### src/rtl/btn_pkg.sv
// Shared encodings for the push-button step debouncer: FSM states,
// repeat phases and a small constant helper.
package btn_pkg;

    typedef enum logic [1:0] {
        IDLE,
        PRESS_WAIT,
        HELD,
        RELEASE_WAIT
    } btn_state_t;

    typedef enum logic {
        DELAY,
        PERIOD
    } rep_phase_t;

    function automatic int max_int(input int a, input int b);
        return (a > b) ? a : b;
    endfunction

endpackage

### src/rtl/sync_2ff.sv
// Generic two-flop synchronizer for a single asynchronous bit, with a
// configurable value loaded on synchronous reset.
module sync_2ff #(
    parameter bit RESET_VALUE = 1'b0
) (
    input  logic clk,
    input  logic rst,
    input  logic d,
    output logic q
);

    logic meta;

    always_ff @(posedge clk) begin
        if (rst) begin
            meta <= RESET_VALUE;
            q    <= RESET_VALUE;
        end else begin
            meta <= d;
            q    <= meta;
        end
    end

endmodule

### src/rtl/button_step_debounce.sv
// Turns a raw bouncing push-button into a debounced level, press/release
// pulses and single-cycle step pulses with auto-repeat while held.
module button_step_debounce
    import btn_pkg::*;
#(
    parameter int DEBOUNCE_CYCLES = 500000,
    parameter int REPEAT_EN       = 1,
    parameter int REPEAT_DELAY    = 25000000,
    parameter int REPEAT_PERIOD   = 5000000,
    parameter int ACTIVE_LOW      = 0
) (
    input  logic clk,
    input  logic rst,
    input  logic btn_in,
    output logic btn_level,
    output logic press_pulse,
    output logic release_pulse,
    output logic step_pulse
);

    localparam int DW   = $clog2(DEBOUNCE_CYCLES + 1);
    localparam int RMAX = max_int(REPEAT_DELAY, REPEAT_PERIOD);
    localparam int RW   = $clog2(RMAX + 1);

    localparam logic [DW-1:0] D_LAST      = DW'(DEBOUNCE_CYCLES - 1);
    localparam logic [RW-1:0] DELAY_LAST  = RW'(REPEAT_DELAY - 1);
    localparam logic [RW-1:0] PERIOD_LAST = RW'(REPEAT_PERIOD - 1);
    localparam logic          POL         = (ACTIVE_LOW != 0);

    btn_state_t      state;
    rep_phase_t      rphase;
    logic [DW-1:0]   dcnt;
    logic [RW-1:0]   rcnt;
    logic [RW-1:0]   rep_last;
    logic            btn_pol;
    logic            btn_s;

    assign btn_pol  = btn_in ^ POL;
    assign rep_last = (rphase == DELAY) ? DELAY_LAST : PERIOD_LAST;

    sync_2ff #(
        .RESET_VALUE (1'b0)
    ) u_sync (
        .clk (clk),
        .rst (rst),
        .d   (btn_pol),
        .q   (btn_s)
    );

    // The repeat counter only advances in HELD, so a rejected release glitch
    // simply pauses the schedule rather than restarting it.
    always_ff @(posedge clk) begin
        if (rst) begin
            state         <= IDLE;
            rphase        <= DELAY;
            dcnt          <= '0;
            rcnt          <= '0;
            btn_level     <= 1'b0;
            press_pulse   <= 1'b0;
            release_pulse <= 1'b0;
            step_pulse    <= 1'b0;
        end else begin
            press_pulse   <= 1'b0;
            release_pulse <= 1'b0;
            step_pulse    <= 1'b0;
            case (state)
                IDLE: begin
                    if (btn_s) begin
                        state <= PRESS_WAIT;
                        dcnt  <= '0;
                    end
                end
                PRESS_WAIT: begin
                    if (!btn_s) begin
                        state <= IDLE;
                    end else if (dcnt == D_LAST) begin
                        state       <= HELD;
                        btn_level   <= 1'b1;
                        press_pulse <= 1'b1;
                        step_pulse  <= 1'b1;
                        rcnt        <= '0;
                        rphase      <= DELAY;
                    end else begin
                        dcnt <= dcnt + 1'b1;
                    end
                end
                HELD: begin
                    if (!btn_s) begin
                        state <= RELEASE_WAIT;
                        dcnt  <= '0;
                    end else if (REPEAT_EN != 0) begin
                        if (rcnt == rep_last) begin
                            step_pulse <= 1'b1;
                            rcnt       <= '0;
                            rphase     <= PERIOD;
                        end else begin
                            rcnt <= rcnt + 1'b1;
                        end
                    end
                end
                RELEASE_WAIT: begin
                    if (btn_s) begin
                        state <= HELD;
                    end else if (dcnt == D_LAST) begin
                        state         <= IDLE;
                        btn_level     <= 1'b0;
                        release_pulse <= 1'b1;
                    end else begin
                        dcnt <= dcnt + 1'b1;
                    end
                end
                default: state <= IDLE;
            endcase
        end
    end

endmodule

### config.mk
export PLATFORM = ihp-sg13g2
export DESIGN_NAME = button_step_debounce
export DESIGN_NICKNAME = d
export VERILOG_FILES = /design/src/rtl/btn_pkg.sv /design/src/rtl/sync_2ff.sv /design/src/rtl/button_step_debounce.sv
export SDC_FILE = /design/constraint.sdc
export NUM_CORES = 1
export LEC_CHECK = 0
export ABC_AREA = 1
export BUFFER_PORTS_ARGS = -buffer_cell sg13g2_buf_2
export CORE_MARGIN = 18
export CORE_UTILIZATION = 66
export CTS_CLUSTER_DIAMETER = 120
export DETAILED_ROUTE_END_ITERATION = 16
export GPL_TIMING_DRIVEN = 1
export PLACE_DENSITY = 0.91
export REMOVE_ABC_BUFFERS = 1
export SLEW_MARGIN = 0
export SYNTH_ARGS = -nofsm -noshare
export SYNTH_HDL_FRONTEND = slang
export SYNTH_SLANG_ARGS = --single-unit
### constraint.sdc
create_clock -name clk -period 3.35 [get_ports clk]
set_input_delay 0.335 -clock clk [delete_from_list [all_inputs] [get_ports clk]]
set_output_delay 0.335 -clock clk [all_outputs]
set_load 0.01 [all_outputs]
### ihp-sg13g2_excerpts/config.mk
# Excerpt of ihp-sg13g2/config.mk
# A value set with ?= is a default, which the design's own settings replace.
export DONT_USE_CELLS += \
sg13g2_lgcp_1 \
sg13g2_sighold \
sg13g2_slgcp_1 \
sg13g2_dfrbp_2
export CORE_MARGIN ?= 17.5
export PLACE_DENSITY ?= 0.65
export MIN_ROUTING_LAYER    ?= Metal2
export MAX_ROUTING_LAYER    ?= Metal5
### ihp-sg13g2_excerpts/tech.lef
# Excerpt of ihp-sg13g2/lef/sg13g2_tech.lef
LAYER Metal1
  TYPE ROUTING ;
  DIRECTION HORIZONTAL ;
  PITCH 0.42 ;
  WIDTH 0.16 ;
END Metal1
LAYER Metal2
  TYPE ROUTING ;
  DIRECTION VERTICAL ;
  PITCH 0.48 ;
  WIDTH 0.20 ;
END Metal2
LAYER Metal3
  TYPE ROUTING ;
  DIRECTION HORIZONTAL ;
  PITCH 0.42 ;
  WIDTH 0.20 ;
END Metal3
LAYER Metal4
  TYPE ROUTING ;
  DIRECTION VERTICAL ;
  PITCH 0.48 ;
  WIDTH 0.20 ;
END Metal4
LAYER Metal5
  TYPE ROUTING ;
  DIRECTION HORIZONTAL ;
  PITCH 0.42 ;
  WIDTH 0.20 ;
END Metal5
# Excerpt of ihp-sg13g2/lef/sg13g2_stdcell.lef
SITE CoreSite
  CLASS CORE ;
  SIZE 0.48 BY 3.78 ;
END CoreSite
### ihp-sg13g2_excerpts/setRC.tcl
# Excerpt of ihp-sg13g2/setRC.tcl
# Resistance in kohm and capacitance in pF, per um of wire. Final timing uses extracted values instead.
set_layer_rc -layer Metal2 -resistance 2.53519E-03 -capacitance 1.69121E-04
set_layer_rc -layer Metal3 -resistance 1.54329E-03 -capacitance 1.82832E-04
set_layer_rc -layer Metal4 -resistance 6.31424E-04 -capacitance 1.66454E-04
set_layer_rc -layer Metal5 -resistance 6.84051E-04 -capacitance 8.57431E-05
set_wire_rc -signal -resistance 2.07259E-03 -capacitance 1.73072E-04
set_wire_rc -clock -resistance 2.48603E-03 -capacitance 1.44812E-04
### ihp-sg13g2_excerpts/cells.lib
/* Parts of the Liberty data used for synthesis and timing (excerpt, values as in the source). It
   holds, for a selection of cell families, the type with the most instances after synthesis of the
   first run. Some cells of the worst setup path after synthesis of the first run are included.
   Delay tables are given for some arcs of that path, cut to the rows and columns near its slews and
   loads. Everything else is left out. */
/* ihp-sg13g2/lib/sg13g2_stdcell_typ_1p20V_25C.lib */
library (sg13g2_stdcell_typ_1p20V_25C) {
  delay_model : table_lookup;
  capacitive_load_unit (1,pf);
  leakage_power_unit : "1pW";
  time_unit : "1ns";
  voltage_unit : "1V";
  input_threshold_pct_fall : 50;
  input_threshold_pct_rise : 50;
  nom_temperature : 25;
  nom_voltage : 1.2;
  output_threshold_pct_fall : 50;
  output_threshold_pct_rise : 50;
  slew_lower_threshold_pct_fall : 20;
  slew_lower_threshold_pct_rise : 20;
  slew_upper_threshold_pct_fall : 80;
  slew_upper_threshold_pct_rise : 80;
  operating_conditions (sg13g2_stdcell_typ_1p20V_25C) {
    process : 1;
    temperature : 25;
    voltage : 1.2;
  }
  lu_table_template (TIMING_DELAY_7x7ds1) {
    variable_1 : input_net_transition;
    variable_2 : total_output_net_capacitance;
  }
  cell (sg13g2_a21oi_1) {
    area : 9.072;
    cell_leakage_power : 114.477;
    pin (Y) {
      direction : "output";
      function : "!((A1*A2)+B1)";
    }
    pin (A1) {
      direction : "input";
      capacitance : 0.00301392;
    }
    pin (A2) {
      direction : "input";
      capacitance : 0.00304949;
    }
    pin (B1) {
      direction : "input";
      capacitance : 0.00287829;
    }
  }
  cell (sg13g2_buf_8) {
    area : 23.5872;
    pin (X) {
      direction : "output";
      function : "A";
      timing () {
        related_pin : "A";
        timing_sense : positive_unate;
        timing_type : combinational;
        cell_rise (TIMING_DELAY_7x7ds1) {
          index_1 ("0.0186, 0.0966");
          index_2 ("0.001, 0.1872");
          values ( \
            "0.0558704, 0.128711", \
            "0.0936785, 0.167695" \
          );
        }
      }
    }
    pin (A) {
      direction : "input";
      capacitance : 0.00856578;
    }
  }
  cell (sg13g2_dfrbpq_1) {
    area : 48.9888;
    cell_leakage_power : 510.516;
    pin (Q) {
      direction : "output";
      function : "IQ";
      timing () {
        related_pin : "CLK";
        timing_sense : non_unate;
        timing_type : rising_edge;
        cell_rise (TIMING_DELAY_7x7ds1) {
          index_1 ("0.0186, 0.0966, 0.174");
          index_2 ("0.001, 0.0234, 0.039");
          values ( \
            "0.156312, 0.221556, 0.264872", \
            "0.193883, 0.259702, 0.303134", \
            "0.219552, 0.28525, 0.328671" \
          );
        }
      }
    }
    pin (CLK) {
      direction : "input";
      capacitance : 0.00276968;
    }
    pin (D) {
      direction : "input";
      capacitance : 0.00141962;
    }
    pin (RESET_B) {
      direction : "input";
      capacitance : 0.00508666;
    }
    ff (IQ,IQN) {
      clear : "RESET_B'";
      clocked_on : "CLK";
      next_state : "D";
    }
  }
  cell (sg13g2_inv_1) {
    area : 5.4432;
    cell_leakage_power : 63.0032;
    pin (Y) {
      direction : "output";
      function : "!(A)";
      timing () {
        related_pin : "A";
        timing_sense : negative_unate;
        timing_type : combinational;
        cell_fall (TIMING_DELAY_7x7ds1) {
          index_1 ("0.0186, 0.0966, 0.174");
          index_2 ("0.001, 0.0234");
          values ( \
            "0.0198838, 0.0721482", \
            "0.0396842, 0.11785", \
            "0.0504068, 0.151895" \
          );
        }
      }
    }
    pin (A) {
      direction : "input";
      capacitance : 0.00286745;
    }
  }
  cell (sg13g2_nand2_1) {
    area : 7.2576;
    cell_leakage_power : 81.2456;
    pin (Y) {
      direction : "output";
      function : "!(A*B)";
    }
    pin (A) {
      direction : "input";
      capacitance : 0.00288593;
    }
    pin (B) {
      direction : "input";
      capacitance : 0.00297812;
    }
  }
  cell (sg13g2_nand3_1) {
    area : 9.072;
    pin (Y) {
      direction : "output";
      function : "!(A*B*C)";
      timing () {
        related_pin : "A";
        timing_sense : negative_unate;
        timing_type : combinational;
        cell_fall (TIMING_DELAY_7x7ds1) {
          index_1 ("0.0966, 0.174");
          index_2 ("0.001, 0.0234");
          values ( \
            "0.0694206, 0.217081", \
            "0.0856332, 0.252329" \
          );
        }
      }
    }
    pin (A) {
      direction : "input";
      capacitance : 0.00287977;
    }
    pin (B) {
      direction : "input";
      capacitance : 0.00300949;
    }
    pin (C) {
      direction : "input";
      capacitance : 0.00297917;
    }
  }
  cell (sg13g2_nand4_1) {
    area : 10.8864;
    pin (Y) {
      direction : "output";
      function : "!(A*B*C*D)";
      timing () {
        related_pin : "A";
        timing_sense : negative_unate;
        timing_type : combinational;
        cell_fall (TIMING_DELAY_7x7ds1) {
          index_1 ("0.0186, 0.0966");
          index_2 ("0.001, 0.0234");
          values ( \
            "0.0571422, 0.23621", \
            "0.0832838, 0.269501" \
          );
        }
      }
    }
    pin (A) {
      direction : "input";
      capacitance : 0.00287103;
    }
    pin (B) {
      direction : "input";
      capacitance : 0.00301034;
    }
    pin (C) {
      direction : "input";
      capacitance : 0.00302907;
    }
    pin (D) {
      direction : "input";
      capacitance : 0.00299934;
    }
  }
  cell (sg13g2_nor2_1) {
    area : 7.2576;
    cell_leakage_power : 82.9235;
    pin (Y) {
      direction : "output";
      function : "!(A+B)";
      timing () {
        related_pin : "B";
        timing_sense : negative_unate;
        timing_type : combinational;
        cell_rise (TIMING_DELAY_7x7ds1) {
          index_1 ("0.0186, 0.0966, 0.174");
          index_2 ("0.001, 0.0234");
          values ( \
            "0.0354437, 0.167884", \
            "0.0583183, 0.203188", \
            "0.0706742, 0.236449" \
          );
        }
      }
    }
    pin (A) {
      direction : "input";
      capacitance : 0.00304068;
    }
    pin (B) {
      direction : "input";
      capacitance : 0.00291906;
    }
  }
}
* Cells and area after synthesis of the first run, for the excerpt's cell types
** Instances and area
- inv_1 :: number 57, area 310.3 um^2
- dfrbpq_1 :: number 53, area 2596.4 um^2
- nand2_1 :: number 50, area 362.9 um^2
- nor2_1 :: number 45, area 326.6 um^2
- a21oi_1 :: number 15, area 136.1 um^2
- nand4_1 :: number 14, area 152.4 um^2
- nand3_1 :: number 14, area 127.0 um^2
- buf_8 :: number 1, area 23.6 um^2
- types not in the excerpt (16) :: number 89, area 937.8 um^2
- all cells :: number 338, area 4973.0 um^2

* Cell delays on the worst setup path before layout of the first run
Ideal clock, no wire load.
** Start of the path
- Path kind :: reg-to-reg
- Clock arrival at the launching flip-flop :: 0.0000 ns
** Arc by arc
- dfrbpq_1 :: pins CLK to Q, edges rise to rise, input transition 0.0000 ns, fanout 7, load capacitance 0.0216 pF, arc delay 0.2073 ns, output arrival 0.2073 ns
- inv_1 :: pins A to Y, edges rise to fall, input transition 0.0963 ns, fanout 2, load capacitance 0.0059 pF, arc delay 0.0567 ns, output arrival 0.2640 ns
- nor3_1 :: pins A to Y, edges fall to rise, input transition 0.0390 ns, fanout 1, load capacitance 0.0031 pF, arc delay 0.1021 ns, output arrival 0.3661 ns
- nand2_1 :: pins B to Y, edges rise to fall, input transition 0.0814 ns, fanout 1, load capacitance 0.0028 pF, arc delay 0.0632 ns, output arrival 0.4294 ns
- nor3_1 :: pins C to Y, edges fall to rise, input transition 0.0465 ns, fanout 2, load capacitance 0.0058 pF, arc delay 0.1077 ns, output arrival 0.5370 ns
- nand3_1 :: pins A to Y, edges rise to fall, input transition 0.1152 ns, fanout 3, load capacitance 0.0112 pF, arc delay 0.1427 ns, output arrival 0.6798 ns
- nand2b_2 :: pins B to Y, edges fall to rise, input transition 0.1267 ns, fanout 2, load capacitance 0.0116 pF, arc delay 0.0654 ns, output arrival 0.7452 ns
- buf_8 :: pins A to X, edges rise to rise, input transition 0.0529 ns, fanout 10, load capacitance 0.0291 pF, arc delay 0.0836 ns, output arrival 0.8288 ns
- nand4_1 :: pins A to Y, edges rise to fall, input transition 0.0294 ns, fanout 4, load capacitance 0.0136 pF, arc delay 0.1624 ns, output arrival 0.9912 ns
- nor3_2 :: pins C to Y, edges fall to rise, input transition 0.1862 ns, fanout 4, load capacitance 0.0118 pF, arc delay 0.1405 ns, output arrival 1.1316 ns
- nand3_1 :: pins A to Y, edges rise to fall, input transition 0.1317 ns, fanout 3, load capacitance 0.0085 pF, arc delay 0.1292 ns, output arrival 1.2608 ns
- nand2_1 :: pins A to Y, edges fall to rise, input transition 0.1095 ns, fanout 1, load capacitance 0.0029 pF, arc delay 0.0532 ns, output arrival 1.3140 ns
- nand2_1 :: pins A to Y, edges rise to fall, input transition 0.0407 ns, fanout 1, load capacitance 0.0028 pF, arc delay 0.0448 ns, output arrival 1.3588 ns
- nor2_1 :: pins B to Y, edges fall to rise, input transition 0.0370 ns, fanout 1, load capacitance 0.0014 pF, arc delay 0.0433 ns, output arrival 1.4021 ns
** At the end point
- Arrival time :: 1.4021 ns
- Required time :: 3.2296 ns
- Setup slack :: 1.8275 ns

==> results of run 1 <==
## power groups by stage
stage | sequential [mW] | combinational, mW | clock, mW
after floorplan | 0.866 | 0.0123 | 0
after global placement | 0.866 | 0.0196 | 0
after detailed placement | 0.866 | 0.0196 | 0
after CTS | 0.854 | 0.0197 | 0.238
after global routing | 0.853 | 0.0243 | 0.260
final | 0.854 | 0.0209 | 0.230
## synth_stat cells, drive strengths merged
master	number
inv	57
dfrbpq	53
nand2	50
nor2	46
nor3	31
a21oi	15
nand3	14
nand4	14
a221oi	12
nor4	10
o21ai	9
buf	7
a22oi	6
nor2b	6
nand2b	3
and2	1
and3	1
nand3b	1
tiehi	1
xor2	1
## kinds of logic after synthesis
logic type	count (synthesis)	synth area share
buffers and inverters	64	0.0759
AND/OR/NAND/NOR	177	0.306
flip-flops	53	0.522
other	1	0.00146
AO/OA/AOI/OAI	42	0.0919
XOR/XNOR	1	0.00292
## worst paths after layout
check	from	endpoint	depth (start not counted)
min reg2reg	u_sync.meta	u_sync.q	1
max	dcnt[0]	dcnt[17]	10
min	rst	u_sync.meta	2
max reg2reg	dcnt[0]	dcnt[17]	10
## final cells by class
class / count / area, sq um
Sequential cell: 53 / 2600
Multi-Input combinational cell: 220 / 1990
Fill cell: 312 / 1620
Tie cell: 53 / 385
Inverter: 57 / 310
Timing Repair Buffer: 17 / 134
Clock buffer: 9 / 131
Clock inverter: 3 / 16.3
## worst register-to-register path, stage by stage (launching register included)
cell and delay (ns):
dfrbpq_1 0.23, nand2_1 0.12, nor3_1 0.17, nand4_1 0.24
nor3_1 0.19, nand4_1 0.24, nor3_1 0.22, nand4_1 0.17
inv_1 0.07, a22oi_1 0.07, nor2b_1 0.08
## stage by stage
step / total power [mW] / cell area (sq um) / worst slack (ns) / hold slack, ns / std cells
finish: 1.10 / 5560 / 1.44 / 0.245 / 412
global route: 1.14 / 5560 / 1.17 / 0.224 / 412
CTS: 1.11 / 5560 / 1.49 / 0.235 / 412
detailed placement: 0.886 / 5420 / 1.52 / 0.253 / 400
global placement: 0.886 / 5420 / 1.56 / 0.250 / 400
floorplan: 0.879 / 5280 / 1.80 / 0.243 / 383
## flip-flops by register name (all words and copies together) (netlist names)
register / count
rcnt: 25
btn_level: 1
rphase: 1
dcnt: 19
u_sync.meta: 1
step_pulse: 1
u_sync.q: 1
state: 2
press_pulse: 1
release_pulse: 1
## layer usage
layer | global-route usage | vias up
Metal1 | - | 1273
Metal4 | 0 | 2
Metal3 | 0.113 | 52
Metal5 | 0 | -
Metal2 | 0.190 | 1045
==> results.cfg, run 1 <==
[run_status]
status = completed

[cells_and_area]
antenna_cells = 0
drive_above_1_share = 0.0510
final_common_cell = inv_1
post-route-util = 0.774
layout.nets = 414
mostFrequentLayoutCells = inv_1, dfrbpq_1, tiehi, nand2_1, nor2_1
area_growth_pct = 11.9

[clocking]
clock_path_buffers = 2
cts-htree-levels = 3
hold_buffers = 0
clkSlewWorstSetupHoldPaths_ns = 0.05
cts_tree = done
clk_latency_ns = 0.23
cts_resized = 0
cts_root_buf = buf_4
cts_setup_buffers = 0
numCtsBuffers = 9
cts.sinks = 53

[setup_path]
crit_buf_inv = 1
critPathLaunchType = register
critPathMaxStageDelay_ns = 0.24
worstPathArrival_ns = 2.01
crit_type = register to register
crit_family = simple AND/OR/NAND/NOR gates
cp_max_fo = 4
critPathRequiredTime_ns = 3.45
worst-r2r-setup-slack_ns = 1.44
slowest_stage = nand4_1
path_cells = nand2_1 > nor3_1 > nand4_1 > nor3_1 > nand4_1 > nor3_1 > nand4_1 > inv_1 > a22oi_1 > nor2b_1
critPathCaptureType = register

[pwr]
p_int_mw = 0.959
power.density_nw_per_um2 = 199
p_sw_mw = 0.145
leakage_nw = 120
combPwrFrac = 0.019
p_seq_frac = 0.773
switching_share = 0.131
ir_worst_vdd_mv = 2.56
clockPowerShare = 0.208

[logic_synthesis]
syn_inst = 338
synth_area_leaders = dfrbpq_1, nand2_1, nor2_1, inv_1, nor3_1
syn_area_sq_um = 4970
yosysTopAreaCell = dfrbpq_1
ys_warn_count = 1
yosysSeqAreaShare = 0.522
synth_cell_type_count = 24
avgSynthCellArea_sq_um = 14.7
synth_top_cell_area_share = 0.522
synth_seq_cells = 53

[sta]
tightest_slew_ns = 0.252
slew_viol_final = 0
max_slew_margin = 0.899
fanout_violations = 0
min_period_ns = 1.91
finClkSkew_ns = 0.00500
fmax_mhz = 523
finalSetupTns_ns = 0
rsz0062_at_grt = no
finalCritPeriodShare = 0.570
finalHoldViolCount = 0
setup_violations = 0

[route]
wl_metal4_um = 276
postRouteWirelength_um = 7630
topRoutingLayerUsed = Metal5
vias = 2372
wl_metal2_um = 3980
drt_iter0_markers = 159
dr.pass1.iters = 4
wl_metal3_um = 3340
ant_nets = 0
viasPerCell = 5.76
drc = 0
wire_per_inst_um = 18.5

[die]
die_w_um = 123
core_sq_um = 7190
rows = 22
io_pins = 7
die_area_sq_um = 15100
die_y_um = 123
initial_utilization = 0.692
taps = 0

[grt]
antenna_found_initial = 0
grt_pass1_vias = 2344
grt_use_total = 0.0733
grt_pass1_wl_um = 13100
grt_max_degree = 9
overflow = 0

[place]
place.gp.congestion = 0.465
port_buffers = 6
dp_hpwl_um = 6000

[min_path]
hp-class = input pin to register

[job]
drv_cap = 0
No activity file was read; power rests on OpenSTA's default activity.
==> inputs of run 2 (changes only) <==
CORE_UTILIZATION = 61   (was 66)
PLACE_DENSITY = 0.85   (was 0.91)
clock period = 1.9 ns   (was 3.35 ns; I/O delays follow)
==> results.cfg, run 2 (same netlist as run 1, synthesis figures left out) <==
[run_status]
status = completed

[die]
initial_utilization = 0.637
taps = 0
die_area_sq_um = 16000
die_w_um = 126
core_sq_um = 7800
rows = 23
die_y_um = 126
io_pins = 7

[sta]
fin_ws_ns = 0.0379
finalCritPeriodShare = 0.980
min_period_ns = 1.86
slew_viol_final = 0
finClkSkew_ns = 0.00499
finalHoldViolCount = 0
setup_violations = 0
tightest_slew_ns = 0.273
max_slew_margin = 0.891
fanout_violations = 0
finalSetupTns_ns = 0
fmax_mhz = 537

[setup_path]
worstPathArrival_ns = 1.98
critPathMaxStageDelay_ns = 0.22
r2r_start = dcnt[1]
critPathCaptureType = register
rr_worst_depth = 17
reg2reg_to = dcnt[5]
slowest_stage = dfrbpq_1
startpoint = dcnt[1]
critPathMostFrequentCell = buf_1
critPathRequiredTime_ns = 2.02
cp_max_fo = 5
worst-r2r-setup-slack_ns = 0.04
path_cells = nand3_1 > nor3_2 > buf_1 > buf_1 > buf_1 > buf_1 > buf_1 > buf_1 > buf_1 > buf_1 > buf_1 > buf_1 > buf_1 > buf_1 > xor2_1 > a22oi_1 > nor2_1
cp-endpoint = dcnt[5]
critPathLaunchType = register
crit_type = register to register

[route]
postRouteWirelength_um = 8170
dr.pass1.iters = 4
viasPerCell = 5.74
ant_nets = 0
wl_metal4_um = 462
drc = 0
wl_metal3_um = 3460
topRoutingLayerUsed = Metal5
wl_metal2_um = 4210
vias = 2484
drt_iter0_markers = 171
wire_per_inst_um = 18.9

[clocking]
clock_path_buffers = 2
cts-htree-levels = 3
cts_root_buf = buf_4
cts_tree = done
clk_latency_ns = 0.23
clkSlewWorstSetupHoldPaths_ns = 0.05
numCtsBuffers = 9
cts.sinks = 53

[cells_and_area]
largest_register = rcnt
largest_register_ffs = 25
largestRegisters = rcnt x25, dcnt x19, state x2
nFillCells = 358
fin_cells = 433
antenna_cells = 0
drive_above_1_share = 0.0647
area_growth_pct = 15.7
layout.nets = 435
final_common_cell = inv_1
post-route-util = 0.737
mostFrequentLayoutCells = inv_1, tiehi, dfrbpq_1, nand2_1, nor2_1

[pwr]
ir_worst_vdd_mv = 3.25
leakage_nw = 149
power.density_nw_per_um2 = 339

[grt]
overflow = 0
grt_max_degree = 9
grt_pass1_wl_um = 12900
antenna_found_initial = 0
grt_use_total = 0.0721
grt_pass1_vias = 2336

[place]
placed_cells = 403
port_buffers = 6
dp_hpwl_um = 6010
pre_cts_slack_ns = 0.130
place.gp.congestion = 0.448

[min_path]
hp-class = input pin to register

[job]
drv_cap = 0
## run 2: layer usage
metal   global-route usage  up-vias
Metal4                   0        2
Metal2               0.185     1089
Metal3               0.113       81
Metal1                   -     1312
Metal5                   0        -
## run 2: critical path: cells and delay by family, from the launching register on
| kind | cells | cell delay [ns] |
|---|---|---|
| XOR/XNOR | 1 | 0.11 |
| AO/OA/AOI/OAI | 1 | 0.08 |
| AND/OR/NAND/NOR | 3 | 0.40 |
| flip-flops | 1 | 0.22 |
| buffers and inverters | 12 | 0.93 |
## run 2: how the worst min path moves through the flow
stage | depth (start not counted) | to | from
after floorplan | 1 | dcnt[14] | rst
after global placement | 1 | u_sync.q | u_sync.meta
after detailed placement | 1 | u_sync.q | u_sync.meta
after CTS | 2 | u_sync.meta | btn_in
after global routing | 2 | u_sync.meta | btn_in
final | 2 | u_sync.meta | btn_in
## run 2: where the power goes
part / total, mW / switching [mW] / internal, mW
logic: 0.0377 / 0.0308 / 0.00679
registers: 1.51 / 0.000949 / 1.51
clock network: 0.405 / 0.226 / 0.179
total: 1.95 / 0.258 / 1.69
## run 2: final cells by class
class	instances	area, sq um	area share
sequential	53	2600	0.452
multi-input combinational	220	2020	0.351
tie	53	385	0.0669
inverter	57	310	0.0539
timing repair buffer	38	296	0.0514
clock buffer	9	131	0.0227
clock inverter	3	16.3	0.00284
## run 2: repair_timing
item                                    4_1_cts  5_1_grt
gates resized for setup                       0        5
endpoints found under the setup margin        0       12
setup buffers                                 0       18
hold buffers                                  0        0
## run 2: stage by stage
stage	hold WS, ns	power, mW	area, sq um
floorplan	0.243	1.55	5280
CTS	0.0916	1.96	5590
global placement	0.249	1.56	5440
finish	0.104	1.95	5750
global route	0.0777	2.01	5750
detailed placement	0.253	1.56	5440
==> inputs of run 3 (changes only) <==
PLACE_DENSITY = 0.86   (was 0.85)
SLEW_MARGIN = unset   (was 0)
SYNTH_HIERARCHICAL = 1   (was unset)
==> results.cfg, run 3 <==
[route]
ant_nets = 0
drt_iter0_markers = 118
postRouteWirelength_um = 6880
wl_metal3_um = 3030
drc = 0
viasPerCell = 5.63
wl_metal4_um = 355
wire_per_inst_um = 17.6
vias = 2200
wl_metal2_um = 3490
dr.pass1.iters = 4

[die]
die_w_um = 124
taps = 0
io_pins = 7
rows = 23
die_area_sq_um = 15500
die_y_um = 124
core_sq_um = 7640
initial_utilization = 0.624

[cells_and_area]
drive_above_1_share = 0.0946
largest_register = rcnt
largest_register_ffs = 25
nFillCells = 364
area_growth_pct = 13.3
fin_area_sq_um = 5400
antenna_cells = 0
layout.nets = 393
largestRegisters = rcnt x25, dcnt x19, state x2
mostFrequentLayoutCells = dfrbpq_1, tiehi, nor2_1, inv_1, nor3_1

[grt]
grt_use_total = 0.0660
grt_max_degree = 9
grt_pass1_wl_um = 11800
grt_pass1_vias = 2170
overflow = 0
antenna_found_initial = 0

[pwr]
leakage_nw = 157
ir_worst_vdd_mv = 3.56
power.density_nw_per_um2 = 362

[clocking]
cts.sinks = 53
cts_tree = done
cts-htree-levels = 3
hold_buffers = 0
clock_path_buffers = 2
clkSlewWorstSetupHoldPaths_ns = 0.05
cts_root_buf = buf_4
numCtsBuffers = 9
clk_latency_ns = 0.23

[logic_synthesis]
ys_warn_count = 4
avgSynthCellArea_sq_um = 15.1
ys.flop_type = dfrbpq_1
yosysSeqAreaShare = 0.545
syn_area_sq_um = 4770
synth_cell_type_count = 25
synth_seq_cells = 53
syn_inst = 315
netlist_top_cells_count = dfrbpq_1, nor2_1, inv_1
synth_most_common_cell = dfrbpq_1
synth_top_cell_area_share = 0.545
synth_area_leaders = dfrbpq_1, nor2_1, nor3_1, inv_1, a21oi_1
yosysTopAreaCell = dfrbpq_1

[sta]
setup_violations = 0
finalCritPeriodShare = 0.905
rsz0062_at_grt = no
finClkSkew_ns = 0.00454
finalHoldViolCount = 0
finalSetupTns_ns = 0
fmax_mhz = 582
slew_viol_final = 0
fanout_violations = 0
hold-worst-slack_ns = 0.0977
tightest_slew_ns = 0.326
max_slew_margin = 0.870
min_period_ns = 1.72

[setup_path]
crit_type = register to register
worstPathArrival_ns = 1.83
critPathRequiredTime_ns = 2.01
critPathLaunchType = register
slowest_stage = dfrbpq_1
critPathMaxStageDelay_ns = 0.23
cp_max_fo = 5
crit_family = simple AND/OR/NAND/NOR gates
crit_buf_inv = 1
path_cells = nand3_1 > nor2_1 > nand2_2 > nor2b_2 > nand4_1 > nor2_1 > nand4_1 > buf_4 > nor3_2 > nand2_2 > nor3_1 > nor3_2
critPathCaptureType = register

[run_status]
status = completed

[place]
dp_hpwl_um = 5410
port_buffers = 6
place.gp.congestion = 0.473
placed_cell_area_sq_um = 5220

[job]
drv_cap = 0

[min_path]
hp-class = input pin to register
[run 3: cell count changes after synthesis, moves of 5 or more]
cell / delta
nand2_2: +6
a21oi_1: +7
inv_1: -13
nor3_1: +6
nor4_1: -5
a221oi_1: -11
nand2_1: -26
nor2_1: +7
a22oi_1: -6
[run 3: final timing paths]
check | startpoint | endpoint | slack (ns) | cells after the start
hold reg to reg | u_sync/meta | u_sync/q | 0.26 | 2
setup reg to reg | rcnt[0] | rcnt[24] | 0.18 | 12
hold / removal | btn_in | u_sync/meta | 0.1 | 3
setup / recovery | rcnt[0] | rcnt[24] | 0.18 | 12
[run 3: layout make-up]
type / instances / area [sq um] / area share
tie cells: 53 / 385 / 0.0712
inverters: 48 / 269 / 0.0497
clock inverters: 3 / 16.3 / 0.00302
repair buffers: 16 / 134 / 0.0248
flip-flops and latches: 53 / 2600 / 0.481
clock buffers: 9 / 131 / 0.0242
multi-input cells: 209 / 1870 / 0.347
[run 3: metrics by stage]
step | setup WS [ns] | power, mW | instances | util
2_1_floorplan | 0.395 | 1.55 | 363 | -
3_5_place_dp | 0.165 | 1.57 | 376 | 0.684
6_report | 0.181 | 1.96 | 391 | 0.708
3_3_place_gp | 0.261 | 1.56 | 376 | 0.684
5_1_grt | 0.00186 | 2.01 | 391 | 0.708
4_1_cts | 0.151 | 1.97 | 388 | 0.703
[run 3: tightest hold or removal path, delay by kind of cell]
kind                   cells  cell delay [ns]
buffers and inverters      2             0.09
AND/OR/NAND/NOR            1             0.02
[run 3: power breakdown]
part	total (mW)	internal, mW	switching, mW
clock network	0.411	0.179	0.232
registers	1.51	1.51	0.00146
logic	0.0384	0.00626	0.0321
[run 3: cell families (layout without fill, tap and decap cells)]
| group | count (synthesis) | after routing | share of synthesized area |
|---|---|---|---|
| compound gates | 36 | 36 | 0.0704 |
| xor+xnor | 1 | 1 | 0.00304 |
| buf+inv | 51 | 76 | 0.0609 |
| flops | 53 | 53 | 0.545 |
| other cells | 2 | 53 | 0.00304 |
| simple gates | 172 | 172 | 0.318 |
[run 3: metal layers]
metal   global-route usage  vias to the layer above  part of all wire
Metal1                   -                     1171                 -
Metal2               0.170                      960              0.51
Metal3               0.101                       69              0.44
Metal4             0.00184                        0             0.052
Metal5                   0                        -                 0
[run 3: what timing repair did]
item / in CTS / in global routing
setup buffers: 0 / 3
resized for setup: 0 / 1
endpoints found under the hold margin: 0 / 0
endpoints found under the setup margin: 0 / 12
